[src/rtl/fre_pkg.sv]
// fre_pkg: definitions shared by the fre_gen / fre_count measurement path.
//   - FSM state encoding used by fre_gen (exported on its debug port)
//   - BCD setpoint geometry and the default system clock frequency
//   - small BCD helpers used by the accumulator and the range check
package fre_pkg;

  localparam int BCD_DIGITS   = 4;
  localparam int BCD_W        = 16;
  localparam int ACC_W        = 14;        // holds 9999 (and any 4-nibble overflow stays harmless)
  localparam int DEF_CLK_FREQ = 5_000_000;

  typedef enum logic [2:0] {
    ST_IDLE = 3'd0,
    ST_BCD  = 3'd1,
    ST_CHK  = 3'd2,
    ST_DIV  = 3'd3,
    ST_RUN  = 3'd4
  } fre_state_t;

  // Digit selector, most significant digit first: idx 0 = thousands.
  function automatic logic [3:0] bcd_digit(input logic [BCD_W-1:0] v,
                                           input logic [1:0]       idx);
    logic [3:0] d;
    case (idx)
      2'd0:    d = v[15:12];
      2'd1:    d = v[11:8];
      2'd2:    d = v[7:4];
      default: d = v[3:0];
    endcase
    return d;
  endfunction

  // True when any nibble is outside 0..9.
  function automatic logic bcd_any_bad(input logic [BCD_W-1:0] v);
    return (v[15:12] > 4'd9) || (v[11:8] > 4'd9) ||
           (v[7:4]   > 4'd9) || (v[3:0]  > 4'd9);
  endfunction

endpackage

[src/rtl/fre_div.sv]
// fre_div: sequential restoring divider, one quotient bit per clock.
//   clk       in   system clock
//   rst       in   asynchronous active-low reset
//   start     in   1-cycle pulse: capture dividend/divisor, begin dividing
//   dividend  in   DIV_W bits
//   divisor   in   DIV_W bits, must be non-zero when start is pulsed
//   done      out  1-cycle pulse, DIV_W cycles after start; quotient valid
//   quotient  out  DIV_W bits, holds its value until the next start
// The first quotient bit is produced on the start edge itself, so done is
// seen exactly DIV_W cycles after the start cycle.
module fre_div #(
  parameter int DIV_W = 24
) (
  input  logic             clk,
  input  logic             rst,
  input  logic             start,
  input  logic [DIV_W-1:0] dividend,
  input  logic [DIV_W-1:0] divisor,
  output logic             done,
  output logic [DIV_W-1:0] quotient
);

  localparam int LW = $clog2(DIV_W + 1);

  logic [DIV_W-1:0] rem;
  logic [DIV_W-1:0] quo;
  logic [DIV_W-1:0] dvs;
  logic [LW-1:0]    left;

  // One restoring step on {remainder, quotient-shift-register}.
  // The subtraction is done modulo 2^DIV_W: when it is taken the true
  // result is below the divisor, so the dropped top bit is always zero.
  function automatic logic [2*DIV_W-1:0] div_step(input logic [DIV_W-1:0] r,
                                                  input logic [DIV_W-1:0] q,
                                                  input logic [DIV_W-1:0] d);
    logic [DIV_W:0] sh;
    sh = {r, q[DIV_W-1]};
    if (sh >= {1'b0, d})
      return {sh[DIV_W-1:0] - d, q[DIV_W-2:0], 1'b1};
    else
      return {sh[DIV_W-1:0], q[DIV_W-2:0], 1'b0};
  endfunction

  always_ff @(posedge clk or negedge rst) begin
    if (!rst) begin
      rem  <= '0;
      quo  <= '0;
      dvs  <= '0;
      left <= '0;
      done <= 1'b0;
    end else begin
      done <= 1'b0;
      if (start) begin
        {rem, quo} <= div_step('0, dividend, divisor);
        dvs        <= divisor;
        left       <= LW'(DIV_W - 1);
      end else if (left != '0) begin
        {rem, quo} <= div_step(rem, quo, dvs);
        left       <= left - LW'(1);
        if (left == LW'(1)) done <= 1'b1;
      end
    end
  end

  assign quotient = quo;

endmodule

[src/rtl/fre_gen.sv]
// fre_gen: programmable square-wave source driven by a 4-digit BCD setpoint (Hz).
//   clk        in   system clock, rising edge
//   rst        in   asynchronous active-low reset
//   load       in   1-cycle request: sample fset and retune
//   fset       in   BCD setpoint, [15:12] thousands .. [3:0] units
//   en         in   output enable (0 forces signal low, phase counter held at 0)
//   signal     out  generated square wave, period 2*half clk cycles
//   busy       out  setpoint conversion / division in progress
//   valid      out  a legal divisor is installed and the generator runs
//   err        out  last accepted setpoint was illegal
//   dbg_state  out  current FSM state
//
// Handshake: load is a single-cycle request with no acknowledge. It is taken
// on a rising edge only while busy=0 (FSM in IDLE or RUN); a load seen while
// busy=1 is dropped. busy rises the cycle after acceptance and stays high for
// DIV_W+5 cycles (legal setpoint) or 5 cycles (illegal). valid/err are
// updated on the edge on which busy falls.
module fre_gen
  import fre_pkg::*;
#(
  parameter int CLK_FREQ = DEF_CLK_FREQ,
  parameter int DIV_W    = 24
) (
  input  logic             clk,
  input  logic             rst,
  input  logic             load,
  input  logic [BCD_W-1:0] fset,
  input  logic             en,
  output logic             signal,
  output logic             busy,
  output logic             valid,
  output logic             err,
  output fre_state_t       dbg_state
);

  fre_state_t state, state_nx;

  logic [BCD_W-1:0] fset_q;
  logic [1:0]       dig_idx;
  logic [ACC_W-1:0] acc;

  logic [DIV_W-1:0] half;     // active half period
  logic [DIV_W-1:0] hnew;     // pending half period, adopted at the next toggle
  logic [DIV_W-1:0] cnt;

  logic             accept;
  logic             chk_bad;
  logic             div_start;
  logic             div_done;
  logic [DIV_W-1:0] div_q;
  logic [DIV_W-1:0] div_q_fix;
  logic [DIV_W-1:0] two_acc;

  logic [DIV_W-1:0] cnt_nx;
  logic [DIV_W-1:0] half_nx;
  logic             sig_nx;

  assign accept  = load && ((state == ST_IDLE) || (state == ST_RUN));
  assign two_acc = DIV_W'({acc, 1'b0});

  // Range check on the fully accumulated setpoint.
  assign chk_bad = bcd_any_bad(fset_q) || (acc == '0) ||
                   (two_acc > DIV_W'(CLK_FREQ));

  // A quotient of zero cannot occur for a legal setpoint; clamp anyway so a
  // running generator never sees half=0.
  assign div_q_fix = (div_q == '0) ? DIV_W'(1) : div_q;

  // ---------------------------------------------------------------- FSM
  always_ff @(posedge clk or negedge rst) begin
    if (!rst) state <= ST_IDLE;
    else      state <= state_nx;
  end

  always_comb begin
    state_nx  = state;
    div_start = 1'b0;
    case (state)
      ST_IDLE: if (accept) state_nx = ST_BCD;
      ST_BCD:  if (dig_idx == 2'(BCD_DIGITS - 1)) state_nx = ST_CHK;
      ST_CHK: begin
        if (chk_bad) begin
          state_nx = ST_IDLE;
        end else begin
          div_start = 1'b1;
          state_nx  = ST_DIV;
        end
      end
      ST_DIV:  if (div_done) state_nx = ST_RUN;
      ST_RUN:  if (accept) state_nx = ST_BCD;
      default: state_nx = ST_IDLE;
    endcase
  end

  assign busy      = (state == ST_BCD) || (state == ST_CHK) || (state == ST_DIV);
  assign dbg_state = state;

  // ------------------------------------------------- BCD accumulator
  always_ff @(posedge clk or negedge rst) begin
    if (!rst) begin
      fset_q  <= '0;
      acc     <= '0;
      dig_idx <= '0;
    end else if (accept) begin
      fset_q  <= fset;
      acc     <= '0;
      dig_idx <= '0;
    end else if (state == ST_BCD) begin
      acc     <= acc * ACC_W'(10) + ACC_W'(bcd_digit(fset_q, dig_idx));
      dig_idx <= dig_idx + 2'd1;
    end
  end

  // ------------------------------------------------------- divider
  fre_div #(.DIV_W(DIV_W)) u_div (
    .clk      (clk),
    .rst      (rst),
    .start    (div_start),
    .dividend (DIV_W'(CLK_FREQ)),
    .divisor  (two_acc),
    .done     (div_done),
    .quotient (div_q)
  );

  // --------------------------------------------- phase counter step
  // Next phase-counter values for one running cycle. half only changes on
  // a toggle, which keeps every emitted phase a whole old or new half.
  always_comb begin
    cnt_nx  = cnt;
    sig_nx  = signal;
    half_nx = half;
    if (!en) begin
      cnt_nx = '0;
      sig_nx = 1'b0;
    end else if (cnt == half - DIV_W'(1)) begin
      cnt_nx  = '0;
      sig_nx  = ~signal;
      half_nx = hnew;
    end else begin
      cnt_nx = cnt + DIV_W'(1);
    end
  end

  // ----------------------------------- status and waveform registers
  always_ff @(posedge clk or negedge rst) begin
    if (!rst) begin
      signal <= 1'b0;
      valid  <= 1'b0;
      err    <= 1'b0;
      half   <= '0;
      hnew   <= '0;
      cnt    <= '0;
    end else begin
      if (accept) err <= 1'b0;

      if ((state == ST_CHK) && chk_bad) begin
        // Illegal setpoint stops the generator at once, even mid-retune.
        err    <= 1'b1;
        valid  <= 1'b0;
        signal <= 1'b0;
        half   <= '0;
        hnew   <= '0;
        cnt    <= '0;
      end else if ((state == ST_DIV) && div_done) begin
        valid <= 1'b1;
        hnew  <= div_q_fix;
        if (!valid) begin
          // Starting from IDLE: install directly, waveform starts low.
          half   <= div_q_fix;
          cnt    <= '0;
          signal <= 1'b0;
        end else begin
          // Retune: keep the running phase; hnew is picked up at a toggle.
          cnt    <= cnt_nx;
          signal <= sig_nx;
          half   <= half_nx;
        end
      end else if (valid) begin
        cnt    <= cnt_nx;
        signal <= sig_nx;
        half   <= half_nx;
      end
    end
  end

endmodule

[config.mk]
export PLATFORM = asap7
export DESIGN_NAME = fre_gen
export DESIGN_NICKNAME = d
export VERILOG_FILES = /design/src/rtl/fre_pkg.sv /design/src/rtl/fre_div.sv /design/src/rtl/fre_gen.sv
export SDC_FILE = /design/constraint.sdc
export NUM_CORES = 1
export LEC_CHECK = 0
export BUFFER_PORTS_ARGS = -buffer_cell BUFx2_ASAP7_75t_R
export CAP_MARGIN = 10
export CORE_MARGIN = 1
export CORE_UTILIZATION = 63
export CORNER = BC
export CTS_BUF_LIST = BUFx8_ASAP7_75t_R BUFx16f_ASAP7_75t_R
export DETAILED_ROUTE_END_ITERATION = 7
export PLACE_DENSITY_LB_ADDON = 0.2
export SETUP_SLACK_MARGIN = 20.0
export SKIP_CTS_REPAIR_TIMING = 1
export SYNTH_ARGS = -nofsm -noshare
export SYNTH_HDL_FRONTEND = slang
export SYNTH_SLANG_ARGS = --single-unit
[constraint.sdc]
# times in ps, capacitances in fF
create_clock -name clk -period 440 [get_ports clk]
set_clock_uncertainty 20 [all_clocks]
set_input_delay 22 -clock clk [delete_from_list [all_inputs] [get_ports clk]]
set_output_delay 22 -clock clk [all_outputs]
set_load 1 [all_outputs]
==> results of run 1 <==
==> final timing paths <==
| path | from | cells past startpoint | to |
|---|---|---|---|
| setup / recovery | acc[5] | 16 | acc[13] |
| hold / removal | load | 7 | dbg_state[2] |
| setup reg to reg | acc[5] | 16 | acc[13] |
| hold reg to reg | hnew[0] | 1 | hnew[0] |
| max in group asynchronous | rst | 7 | half[12] |
| min in group asynchronous | rst | 6 | u_div.dvs[1] |
==> cells in the final DEF (no fill, tap or decap), drive strengths merged, types with 15 or more instances in the layout <==
cell type / count
AOI21: 19
AND2: 44
XOR2: 19
XNOR2: 80
AO21: 67
NAND2: 72
OA211: 33
OAI22: 64
BUF: 163
OA21: 95
INV: 84
NOR2: 37
OR2: 31
OAI21: 16
AND3: 72
DFFASRHQN: 178
TIEHI: 178
AND5: 15
AND4: 15
OR3: 28
==> flip-flops by register name, summed over array words and instances (netlist names) <==
| name | flops |
|---|---|
| acc | 14 |
| half | 24 |
| err | 1 |
| dbg_state | 3 |
| u_div.dvs | 14 |
| hnew | 24 |
| u_div.rem | 24 |
| fset_q | 16 |
| u_div.quotient | 24 |
| cnt | 24 |
| signal | 1 |
| u_div.left | 5 |
| dig_idx | 2 |
| valid | 1 |
| u_div.done | 1 |
==> worst register-to-register path, stage delays in order, from the launching register on <==
cell	delay (ps)
DFFASRHQNx1	56
BUFx3	23
OR3x1	22
AO21x1	15
AO21x1	21
OA22x2	25
AO211x2	21
AND2x2	15
INVx1	5
AO32x1	20
FAx1	21
FAx1	25
XNOR2x2	26
XNOR2x2	25
XNOR2x2	21
XNOR2x2	25
OAI22x1	10
==> power breakdown <==
group | internal (mW) | switching (mW) | leakage [nW] | total (mW)
clock | 0.385 | 0.320 | 7.11 | 0.704
sequential | 0.896 | 0.350 | 19.7 | 1.25
combinational | 1.64 | 1.31 | 73.9 | 2.96
==> cells by family after synthesis <==
group / Yosys count / synth area share
xor+xnor: 99 / 0.09544
buf+inv: 150 / 0.05443
compound gates: 341 / 0.2401
flops: 178 / 0.4056
simple gates: 340 / 0.1888
other cells: 1 / 0.0002629
fa+ha+maj: 15 / 0.01534
==> cells in the mapped netlist (all sizes together) <==
| library cell | number | area [sq um] |
|---|---|---|
| AO211 | 3 | 0.6998 |
| OR4 | 13 | 1.327 |
| AND3 | 72 | 6.299 |
| OA22 | 5 | 0.7290 |
| MAJ | 7 | 0.9185 |
| AO21 | 67 | 5.861 |
| NOR3 | 1 | 0.1604 |
| OR2 | 31 | 2.712 |
| XNOR2 | 80 | 12.83 |
| XOR2 | 19 | 3.047 |
| OA21 | 95 | 9.696 |
| AO22 | 13 | 1.706 |
| AO32 | 11 | 1.283 |
| BUF | 71 | 5.584 |
| INV | 79 | 3.470 |
| OA211 | 33 | 3.849 |
| AND2 | 44 | 3.907 |
| AO221 | 4 | 0.5832 |
| NOR2 | 37 | 3.237 |
| NAND2 | 72 | 6.299 |
| FA | 8 | 1.633 |
| AOI21 | 19 | 2.216 |
| AOI221 | 3 | 0.6124 |
| OR3 | 28 | 2.464 |
| DFFASRHQN | 178 | 67.48 |
| AND4 | 15 | 1.545 |
| OR5 | 5 | 0.5832 |
| TIEHI | 1 | 0.04374 |
| AOI211 | 3 | 0.5249 |
| AO31 | 3 | 0.6998 |
| AOI22 | 2 | 0.2916 |
| AND5 | 15 | 1.750 |
| OAI22 | 64 | 9.331 |
| OAI21 | 16 | 1.866 |
| NAND3 | 7 | 1.123 |
==> per-layer routing <==
layer	routed length [um]	vias up
M5	36	0
M1	-	4314
M4	314	44
M3	1666	750
M7	0	-
M2	1194	6681
M6	0	0
==> layout make-up <==
class	instances	share of cell area
inverter	79	0.01802
clock buffer	17	0.02756
tie	178	0.04044
sequential	178	0.3504
multi-input combinational	795	0.4665
timing repair buffer	146	0.05853
tap	118	0.01787
clock inverter	15	0.02060
==> through the flow <==
stage / instances / instance area [sq um] / util / power (mW)
floorplan: 1301 / 174.1 / - / 3.895
global placement: 1402 / 176.5 / 0.6840 / 4.091
detailed placement: 1402 / 176.5 / 0.6840 / 4.125
CTS: 1434 / 185.8 / 0.7199 / 4.829
global route: 1526 / 192.5 / 0.7461 / 5.050
finish: 1526 / 192.5 / 0.7461 / 4.906
==> summary.md, run 1 <==
| Metric | Value |
|---|---|
| Result of the run | finished, final reports clean |
| Length of the first detailed-routing pass in iterations | 4 |
| CTS tree | done |
| Total Neg Setup Slack | 0 ps |
| Pleak | 100.7 nW |
| Sequential-to-total area share from yosys stat | 0.4056 |
| Startpoint types | flip-flop |
| Vias in the first global route | 10.05k |
| Unrepaired setup endpoints after global routing | no |
| Total via count in the routed design | 11.79k |
| Deepest clock path buffer count | 2 |
| Overflow left after global routing | 0 |
| Clock latency of the later-clocked register in the worst-skew pair | roughly 64 ps |
| # fillers | between 1k and 1.5k |
| Netlist area before placement | about 170 sq um |
| Slowest cell delay on critical path | 56 ps |
| Yosys reg bits | 178 |
| Std-Cell Rows | 59 |
| CP endpoint kind | flip-flop |
| Diode insertion count for antenna repair | 0 |
| Fin crit period | 410.2 ps |
| Cell chain of the critical path | BUFx3, OR3x1, AO21x1, AO21x1, OA22x2, AO211x2, AND2x2, INVx1, AO32x1, FAx1, FAx1, XNOR2x2, XNOR2x2, XNOR2x2, XNOR2x2, OAI22x1 |
| Most prevalent standard cell on the critical path | XNOR2x2 |
| M3 global-route usage | 0.2214 |
| Full die area | around 330 sq um |
| Detailed-route vias per instance | 7.725 |
| Global-route wire length before repair | 4862 um |
| Data arrival time of the critical path | 435 ps |
| Count of different cell masters after synthesis | 42 |
| Register-to-register path setup slack | 30 ps |
| Worst-case setup slack after placement | 32.63 ps |
| Footprint of the flip-flops and latches | between 60 and 70 sq um |
| Total track usage | 0.1069 |
| Clock buffer count from CTS | 17 |
| Worst slew margin | 0.5100 |
| Post-detail-place hpwl | approximately 2200 um |
| TritonCTS Sinks | roughly 180 |
| Ratio of cells with drive above 1 in the final layout | 0.3565 |
| Aggregate routed wire length | 3211 um |
| Category of the most critical setup path | flip-flop to flip-flop |
| Detail Route Antenna Nets | 0 |
| Pin count of the biggest net entering global routing | 80 |
| Initial DRC count | between 300 and 400 |
| Slowest CP cell | DFFASRHQNx1 |
| PnR worst setup slack | 29.81 ps |
| Final hold violation count | 0 |
| Average cell area after synthesis | 0.1480 sq um |
| Cell count after synthesis | about 1.1k |
| Worst Hold Slack | 2.873 ps |
| Starting utilization of the core area | 0.6446 |
| Die outline height | 18.25 um |
| Routability congestion estimate | 0.5523 |
| HP Class | input port to flip-flop |
| Data required, critical path | 465 ps |
| H-Tree Level Count | 4 |
| Top Ports | 27 |
| Pwr/cell area | 25480 nW/um^2 |
| Root Driver | BUFx8 |
| Final routed DRC violation total | 0 |
| M4 usage in global routing | 0.02316 |
| Core region area | 258.1 sq um |
| CP bufs+invs | 2 |
| Growth of design area from synthesis to finish | 15.74% |
| DIE WIDTH | 18.25 um |
| Actual transition at the worst max-transition pin | 156.8 ps |
| Number of warnings reported in the yosys synthesis log | 1 |
| Count of port buffers added during placement | 26 |
| Share of the clock period used by the worst path after layout | 0.9323 |
| Number of nets in the finished design | 1423 |
| Highest attainable clock frequency | between 2 and 2.5 GHz |
| Routing usage on M2 | 0.2637 |
| Clock slew at reported path FFs | between 10 and 15 ps |
| Top Usage Layer GRT | M2 |
| Count of endpoints failing setup in the final report | 0 |
| Average detailed-routed wire length per instance | 2.104 um |
| Crit-path leading delay family | compound AO/OA/AOI/OAI gates |
| Pins Over Slew Limit | 0 |
| Worst IR Drop VDD | 9.680 mV |
| Area of combinational cells with multiple inputs | ~90 sq um |
| Maxcap violations | 0 |
| Maximum net fanout on the critical path | 5 |
Note: power is estimated with default switching activity, not from simulation.
==> run 2: changes to the inputs <==
--- a/config.mk
+++ b/config.mk
@@ -5,12 +5,14 @@
 export SDC_FILE = /design/constraint.sdc
 export NUM_CORES = 1
 export LEC_CHECK = 0
+export ABC_AREA = 1
 export BUFFER_PORTS_ARGS = -buffer_cell BUFx2_ASAP7_75t_R
 export CAP_MARGIN = 10
 export CORE_MARGIN = 1
-export CORE_UTILIZATION = 63
+export CORE_UTILIZATION = 65
 export CORNER = BC
 export CTS_BUF_LIST = BUFx8_ASAP7_75t_R BUFx16f_ASAP7_75t_R
+export CTS_CLUSTER_SIZE = 25
 export DETAILED_ROUTE_END_ITERATION = 7
 export PLACE_DENSITY_LB_ADDON = 0.2
 export SETUP_SLACK_MARGIN = 20.0
==> constraint.sdc (replaced) <==
# times in ps, capacitances in fF
create_clock -name clk -period 520 [get_ports clk]
set_clock_uncertainty 20 [all_clocks]
set_input_delay 26 -clock clk [delete_from_list [all_inputs] [get_ports clk]]
set_output_delay 26 -clock clk [all_outputs]
set_load 1 [all_outputs]
==> run 2 against run 1 <==
Compared with the run above: setup slack better by 73 ps; register-to-register slack better by 73 ps; die area up 6.2%; hold slack worse by 1.6 ps; critical endpoint is now u_div.quotient[18]; cell count up 14%; sequential power down 23%.
==> summary.md, run 2 <==
| Metric | Value |
|---|---|
| Yosys reg bits | ~180 |
| Crit-path leading delay family | buffers and inverters |
| Synth cell count leaders | INVx1 (194), DFFASRHQNx1 (178), NAND2x1 (139) |
| Worst IR Drop VDD | about 6.9 mV |
| Number of nets in the finished design | ~1.6k |
| NetSw | 1.605 mW |
| Full die area | 353.7 sq um |
| DIE WIDTH | 18.81 um |
| Total length of routed M4 wires | about 310 um |
| Fin crit period | 416.9 ps |
| Commonest cells after routing, fill and taps aside | INVx1 (194), DFFASRHQNx1 (178), TIEHIx1 (178) |
| Routability congestion estimate | between 0.5 and 0.6 |
| Root Driver | BUFx8 |
| Growth of design area from synthesis to finish | 12.38% |
| Maxcap violations | 0 |
| Starting utilization of the core area | 0.6661 |
| Average detailed-routed wire length per instance | 1.978 um |
| Final routed DRC violation total | 0 |
| Number of warnings reported in the yosys synthesis log | 1 |
| Clock power share | 0.155 |
| Final hold violation count | 0 |
| Data arrival time of the critical path | 440 ps |
| Cell chain of the critical path | INVx1, OR5x1, NOR2x1, NOR2x1, AND2x2, AO21x1, INVx1, BUFx6f, AO22x1 |
| Core region area | ~280 sq um |
| Placement-stage cell area | 193.0 sq um |
| Xor/xnor cell area share of the yosys netlist | 0.09098 |
| Data required, critical path | 543 ps |
| CP bufs+invs | 3 |
| Pin count of the biggest net entering global routing | 112 |
| H-Tree Level Count | 4 |
| Length of routed wiring on M2 | 1174 um |
| Slowest CP cell | INVx1 |
| M3 layer wire length in the routed design | 1902 um |
| Complex-gate fraction of the synthesized area | 0.2013 |
| CTS tree | done |
| Post-detail-place hpwl | around 2400 um |
| Actual transition at the worst max-transition pin | 225.7 ps |
| # fillers | 1302 |
| Unrepaired setup endpoints after global routing | no |
| Overflow left after global routing | 0 |
| HP Class | input port to async pin |
| Average cell area after synthesis | 0.1342 sq um |
| Adder and majority cell fraction of the synthesized area | 0.01175 |
| Die outline height | 18.81 um |
| Sequential-to-total area share from yosys stat | 0.3674 |
| Instance count on the critical path | 9 |
| Most common cell in the netlist | INVx1 |
| Pwr/cell area | 17880 nW/um^2 |
| Pins Over Slew Limit | 0 |
| Category of the most critical setup path | flip-flop to flip-flop |
| Ratio of cells with drive above 1 in the final layout | 0.2077 |
| Area fraction of the dominant cell type after synthesis | 0.3674 |
| Count of different cell masters after synthesis | 42 |
| Detailed-route vias per instance | 7.287 |
| Slowest cell delay on critical path | ~60 ps |
| Vias in the first global route | 11.33k |
| Total via count in the routed design | 12.68k |
| Result of the run | finished, final reports clean |
| Std-Cell Rows | 61 |
| Diode insertion count for antenna repair | 0 |
| Cell count after synthesis | 1368 |
| Top Ports | 27 |
| Post-layout instance area | roughly 210 sq um |
| Net switching share of the total power | 0.4349 |
| Flop pwr share | 0.261 |
| Largest family of logic cells by synthesized area | simple AND/OR/NAND/NOR gates |
| Clock latency of the later-clocked register in the worst-skew pair | 61 ps |
| Leading area contributor after synthesis | DFFASRHQNx1 |
| Aggregate routed wire length | 3442 um |
| Post-synthesis async set-or-reset flop share | 1.000 |
| Count of port buffers added during placement | 26 |
| Share of the clock period used by the worst path after layout | 0.8018 |
| Netlist area before placement | approximately 180 sq um |
| Worst slew margin | 0.2947 |
| Worst reg-to-reg path cell count | 9 |
| Global-route wire length before repair | 5447 um |
| Highest attainable clock frequency | 2.398 GHz |
| Most common cell after layout, fill and taps aside | INVx1 |
| Total track usage | 0.1187 |
| Clock buffer count from CTS | 17 |
| Top area cells in the synthesized netlist | DFFASRHQNx1 (37%), NAND2x1 (6.6%), NOR2x1 (6.2%), XOR2x2 (6.1%), AO21x1 (5.4%) |
| Internal | 2.086 mW |
| Count of endpoints failing setup in the final report | 0 |
| CP endpoint kind | flip-flop |
| Detail Route Antenna Nets | 0 |
| Pleak | 105.8 nW |
| Maximum net fanout on the critical path | 19 |
| Most frequently used flop master after synthesis | DFFASRHQNx1 |
| Post-synthesis share of cell area spent on and, or, nand and nor gates | 0.2538 |
| Total Neg Setup Slack | 0 ps |
| Length of the first detailed-routing pass in iterations | 5 |
| Deepest clock path buffer count | 2 |
| Initial DRC count | ~360 |
| Clock slew at reported path FFs | 12 ps |
| Startpoint types | flip-flop |
| Power share of the combinational group | 0.585 |
| TritonCTS Sinks | around 180 |
| Highest metal layer with signal wires | M5 |
[run 2: changes by cell type after synthesis, sizes merged, moves of 33 or more]
cell and change:
AO21 +51, INV +117, NAND2 +72, NOR2 +98, OA21 -78, OA211 -33, OAI21 +36, OAI22 -47
XNOR2 -47, XOR2 +52
[run 2: per-layer routing]
metal | GRT usage | vias to the layer above
M1 | - | 4803
M2 | 0.2741 | 7050
M3 | 0.2643 | 768
M4 | 0.01940 | 59
M5 | 0.01943 | 0
M6 | 0 | 0
M7 | 0 | -
[run 2: final timing paths]
kind | from | end | slack (ps)
min in group clk | load | dbg_state[1] | 4
max in group asynchronous | rst | u_div.rem[10] | 393
worst min register to register | err | err | 20
worst min-delay path | rst | dig_idx[1] | 1
worst max register to register | acc[6] | u_div.quotient[18] | 103
worst max-delay path | acc[6] | u_div.quotient[18] | 103
[run 2: metrics by stage]
step / setup slack (ps) / power [mW] / hold slack [ps] / std cells / util
final: 103.1 / 3.691 / 1.232 / 1740 / 0.7486
after global routing: 93.08 / 3.810 / 2.746 / 1740 / 0.7486
after CTS: 109.4 / 3.639 / -44.56 / 1670 / 0.7301
after detailed placement: 115.4 / 3.068 / 19.89 / 1638 / 0.6999
after global placement: 121.0 / 3.043 / 18.26 / 1638 / 0.6999
after floorplan: 185.5 / 2.872 / -10.90 / 1545 / -
[run 2: logic make-up (layout without fill, tap and decap cells)]
logic type	after synthesis	in the layout
AO/OA/AOI/OAI	325	325
XOR/XNOR	104	104
buffers and inverters	263	336
adder cells (fa/ha/maj)	12	12
flip-flops	178	178
other	1	178
AND/OR/NAND/NOR	485	485
[run 2: layout make-up]
class | instances | area [sq um] | area share
Tap cell | 122 | 3.558 | 0.01724
Sequential cell | 178 | 67.48 | 0.3269
Multi-Input combinational cell | 926 | 102.5 | 0.4964
Tie cell | 178 | 7.786 | 0.03772
Clock buffer | 17 | 5.307 | 0.02571
Timing Repair Buffer | 108 | 8.194 | 0.03970
Clock inverter | 15 | 3.018 | 0.01462
Inverter | 196 | 8.602 | 0.04168
[run 2: worst register-to-register path: stages, from the launching register on]
cell and delay, ps:
DFFASRHQNx1 53, INVx1 27, OR5x1 39, NOR2x1 12
NOR2x1 21, AND2x2 44, AO21x1 63, INVx1 63
BUFx6f 32, AO22x1 27
[run 2: power by group through the flow]
stage                     Clock [mW]  Sequential, mW  Combinational, mW
final                          0.570           0.963               2.16
after global routing           0.588           0.976               2.25
after CTS                      0.573           0.960               2.11
after detailed placement           0           0.969               2.10
after global placement             0           0.965               2.08
after floorplan                    0           0.920               1.95
==> run 3: changes to the inputs <==
--- a/config.mk
+++ b/config.mk
@@ -5,11 +5,11 @@
 export SDC_FILE = /design/constraint.sdc
 export NUM_CORES = 1
 export LEC_CHECK = 0
-export ABC_AREA = 1
+export ABC_AREA = 0
 export BUFFER_PORTS_ARGS = -buffer_cell BUFx2_ASAP7_75t_R
 export CAP_MARGIN = 10
 export CORE_MARGIN = 1
-export CORE_UTILIZATION = 65
+export CORE_UTILIZATION = 63
 export CORNER = BC
 export CTS_BUF_LIST = BUFx8_ASAP7_75t_R BUFx16f_ASAP7_75t_R
 export CTS_CLUSTER_SIZE = 25
==> constraint.sdc (replaced) <==
# times in ps, capacitances in fF
create_clock -name clk -period 400 [get_ports clk]
set_clock_uncertainty 20 [all_clocks]
set_input_delay 20 -clock clk [delete_from_list [all_inputs] [get_ports clk]]
set_output_delay 20 -clock clk [all_outputs]
set_load 1 [all_outputs]
==> run 3 against run 2 <==
Compared with the run above: first-iteration DRC count is 13% higher; power is 49% higher; routed wire length is 2.8% lower; sequential cell count stayed put; utilization is 1.1 points higher; maximum frequency is 6.8% higher; sequential share of layout area is 1.7 points higher; hold slack better by 0.64 ps; register-to-register slack worse by 93 ps; global-route usage is 0.83 points lower; non-clock buffer count is 75 higher; combinational power is 57% higher; highest routed layer unchanged.
==> summary.md, run 3 (same netlist as run 1, synthesis figures left out) <==
| Metric | Value |
|---|---|
| Result of the run | finished, final reports clean |
| Final Core Density | 0.7595 |
| Top Usage Layer GRT | M2 |
| Worst IR Drop VDD | 10.73 mV |
| Pin count of the biggest net entering global routing | 94 |
| Initial DRC count | 405 |
| Ratio of cells with drive above 1 in the final layout | 0.3758 |
| Endpoint of the most critical register-to-register path | acc[13] |
| Count of port buffers added during placement | 26 |
| Full die area | between 300 and 400 sq um |
| Actual transition at the worst max-transition pin | 188.2 ps |
| Startpoint of the most critical register-to-register path | acc[5] |
| M4 usage in global routing | 0.01936 |
| Overflow left after global routing | 0 |
| Startpoint types | flip-flop |
| Worst slew margin | 0.4119 |
| Die outline height | roughly 18 um |
| Clock power share | 0.138 |
| Flop pwr share | 0.243 |
| Deepest clock path buffer count | 2 |
| Area of combinational cells with multiple inputs | 90.25 sq um |
| H-Tree Level Count | 4 |
| Total via count in the routed design | 12.04k |
| Pwr/cell area | roughly 28000 nW/um^2 |
| Category of the most critical setup path | flip-flop to flip-flop |
| Root Driver | BUFx8 |
| Length of the first detailed-routing pass in iterations | 4 |
| Worst reg-to-reg path cell count | 15 |
| Vias in the first global route | a little over 10k |
| Routability congestion estimate | 0.5883 |
| Internal | 3.281 mW |
| Aggregate routed wire length | 3345 um |
| Fin crit period | just under 400 ps |
| Net switching share of the total power | 0.4019 |
| Data required, critical path | 425 ps |
| TritonCTS Sinks | about 180 |
| CP endpoint kind | flip-flop |
| Growth of design area from synthesis to finish | 17.82% |
| Power share of the combinational group | 0.619 |
| Routing usage on M2 | 0.2824 |
| Total track usage | 0.1103 |
| # fillers | 1154 |
| Core region area | 258.1 sq um |
| Clock buffer count from CTS | 17 |
| HP Class | input port to async pin |
| DIE WIDTH | 18.25 um |
| Std-Cell Rows | 59 |
| Unrepaired setup endpoints after global routing | yes |
| Starting utilization of the core area | 0.6446 |
| Top Ports | 27 |
| Detailed-route vias per instance | around 7.7 |
| Detail Route Antenna Nets | 0 |
| Pins Over Slew Limit | 0 |
| Number of nets in the finished design | 1460 |
| Maximum net fanout on the critical path | 6 |
| Data arrival time of the critical path | 415 ps |
| Total Neg Setup Slack | 0 ps |
| NetSw | 2.205 mW |
| Share of the clock period used by the worst path after layout | 0.9759 |
| Count of endpoints failing setup in the final report | 0 |
| Final routed DRC violation total | 0 |
| Global-route wire length before repair | 4994 um |
| Maxcap violations | 0 |
| Clock latency of the later-clocked register in the worst-skew pair | 61 ps |
| Diode insertion count for antenna repair | 0 |
| Commonest cells after routing, fill and taps aside | DFFASRHQNx1 (178), TIEHIx1 (178), BUFx2 (117) |
| Average detailed-routed wire length per instance | 2.140 um |
| M3 global-route usage | 0.2250 |
| CTS tree | done |
| Highest attainable clock frequency | between 2 and 3 GHz |
| Pleak | between 100 and 150 nW |
| Register-to-register path setup slack | 10 ps |
| Footprint of the flip-flops and latches | 67.48 sq um |
| Clock slew at reported path FFs | 13 ps |
| Final hold violation count | 0 |
| Post-detail-place hpwl | about 2200 um |
[run 3: cell count changes in the layout (fill, tap and decap cells not counted), sizes merged, moves of 29 or more]
cell   previous run  this run
OA211             0        33
OAI21            52        16
OAI22            17        64
NOR2            135        37
NAND2           144        72
OA21             17        95
XOR2             71        19
AO32             41        11
INV             204        85
BUF             125       200
AO21            118        67
NAND3            36         7
XNOR2            33        80
[run 3: worst max-delay path, cell delays in order (launching register included)]
cell and delay (ps):
DFFASRHQNx1 59, OR3x1 26, AO21x1 15, AO21x2 20, OA22x2 22, AO211x2 20
AND2x2 15, INVx1 5, AO32x1 22, FAx1 21, FAx1 22, XNOR2x2 26
XNOR2x2 24, XNOR2x2 21, XNOR2x2 25, OAI22x1 10
[run 3: routing by layer]
metal / wire length, um / vias up
M5: 24 / 0
M6: 0 / 0
M1: - / 4388
M2: 1197 / 6745
M3: 1754 / 878
M4: 368 / 27
M7: 0 / -
[run 3: per-stage QoR]
stage	power (mW)	cells	area [sq um]	hold slack, ps	setup WS [ps]
2_1_floorplan	4.293	1301	174.3	-16.90	15.99
3_3_place_gp	4.560	1424	178.6	14.71	14.87
3_5_place_dp	4.597	1424	178.6	14.95	12.86
4_1_cts	5.359	1456	187.5	-51.00	9.528
5_1_grt	5.636	1563	196.0	1.457	3.879
6_report	5.486	1563	196.0	1.867	9.630
[run 3: area by class of cell]
| class | count | area share |
|---|---|---|
| tie cells | 178 | 0.03972 |
| inverters | 79 | 0.01778 |
| clock inverters | 15 | 0.01830 |
| repair buffers | 183 | 0.07483 |
| flip-flops and latches | 178 | 0.3443 |
| well taps | 118 | 0.01756 |
| multi-input cells | 795 | 0.4605 |
| clock buffers | 17 | 0.02708 |
[run 3: worst max-delay path by stage]
stage,startpoint,endpoint,slack [ps]
floorplan,acc[1],acc[13],16
global placement,acc[1],acc[13],15
detailed placement,acc[1],acc[13],13
CTS,acc[1],acc[13],10
global route,acc[5],acc[13],4
finish,acc[5],acc[13],10
[run 3: power by group through the flow]
stage	combinational (mW)	sequential [mW]	clock (mW)
final	3.40	1.33	0.758
after global routing	3.51	1.35	0.779
after CTS	3.27	1.33	0.760
after detailed placement	3.26	1.34	0
after global placement	3.23	1.33	0
after floorplan	3.03	1.26	0
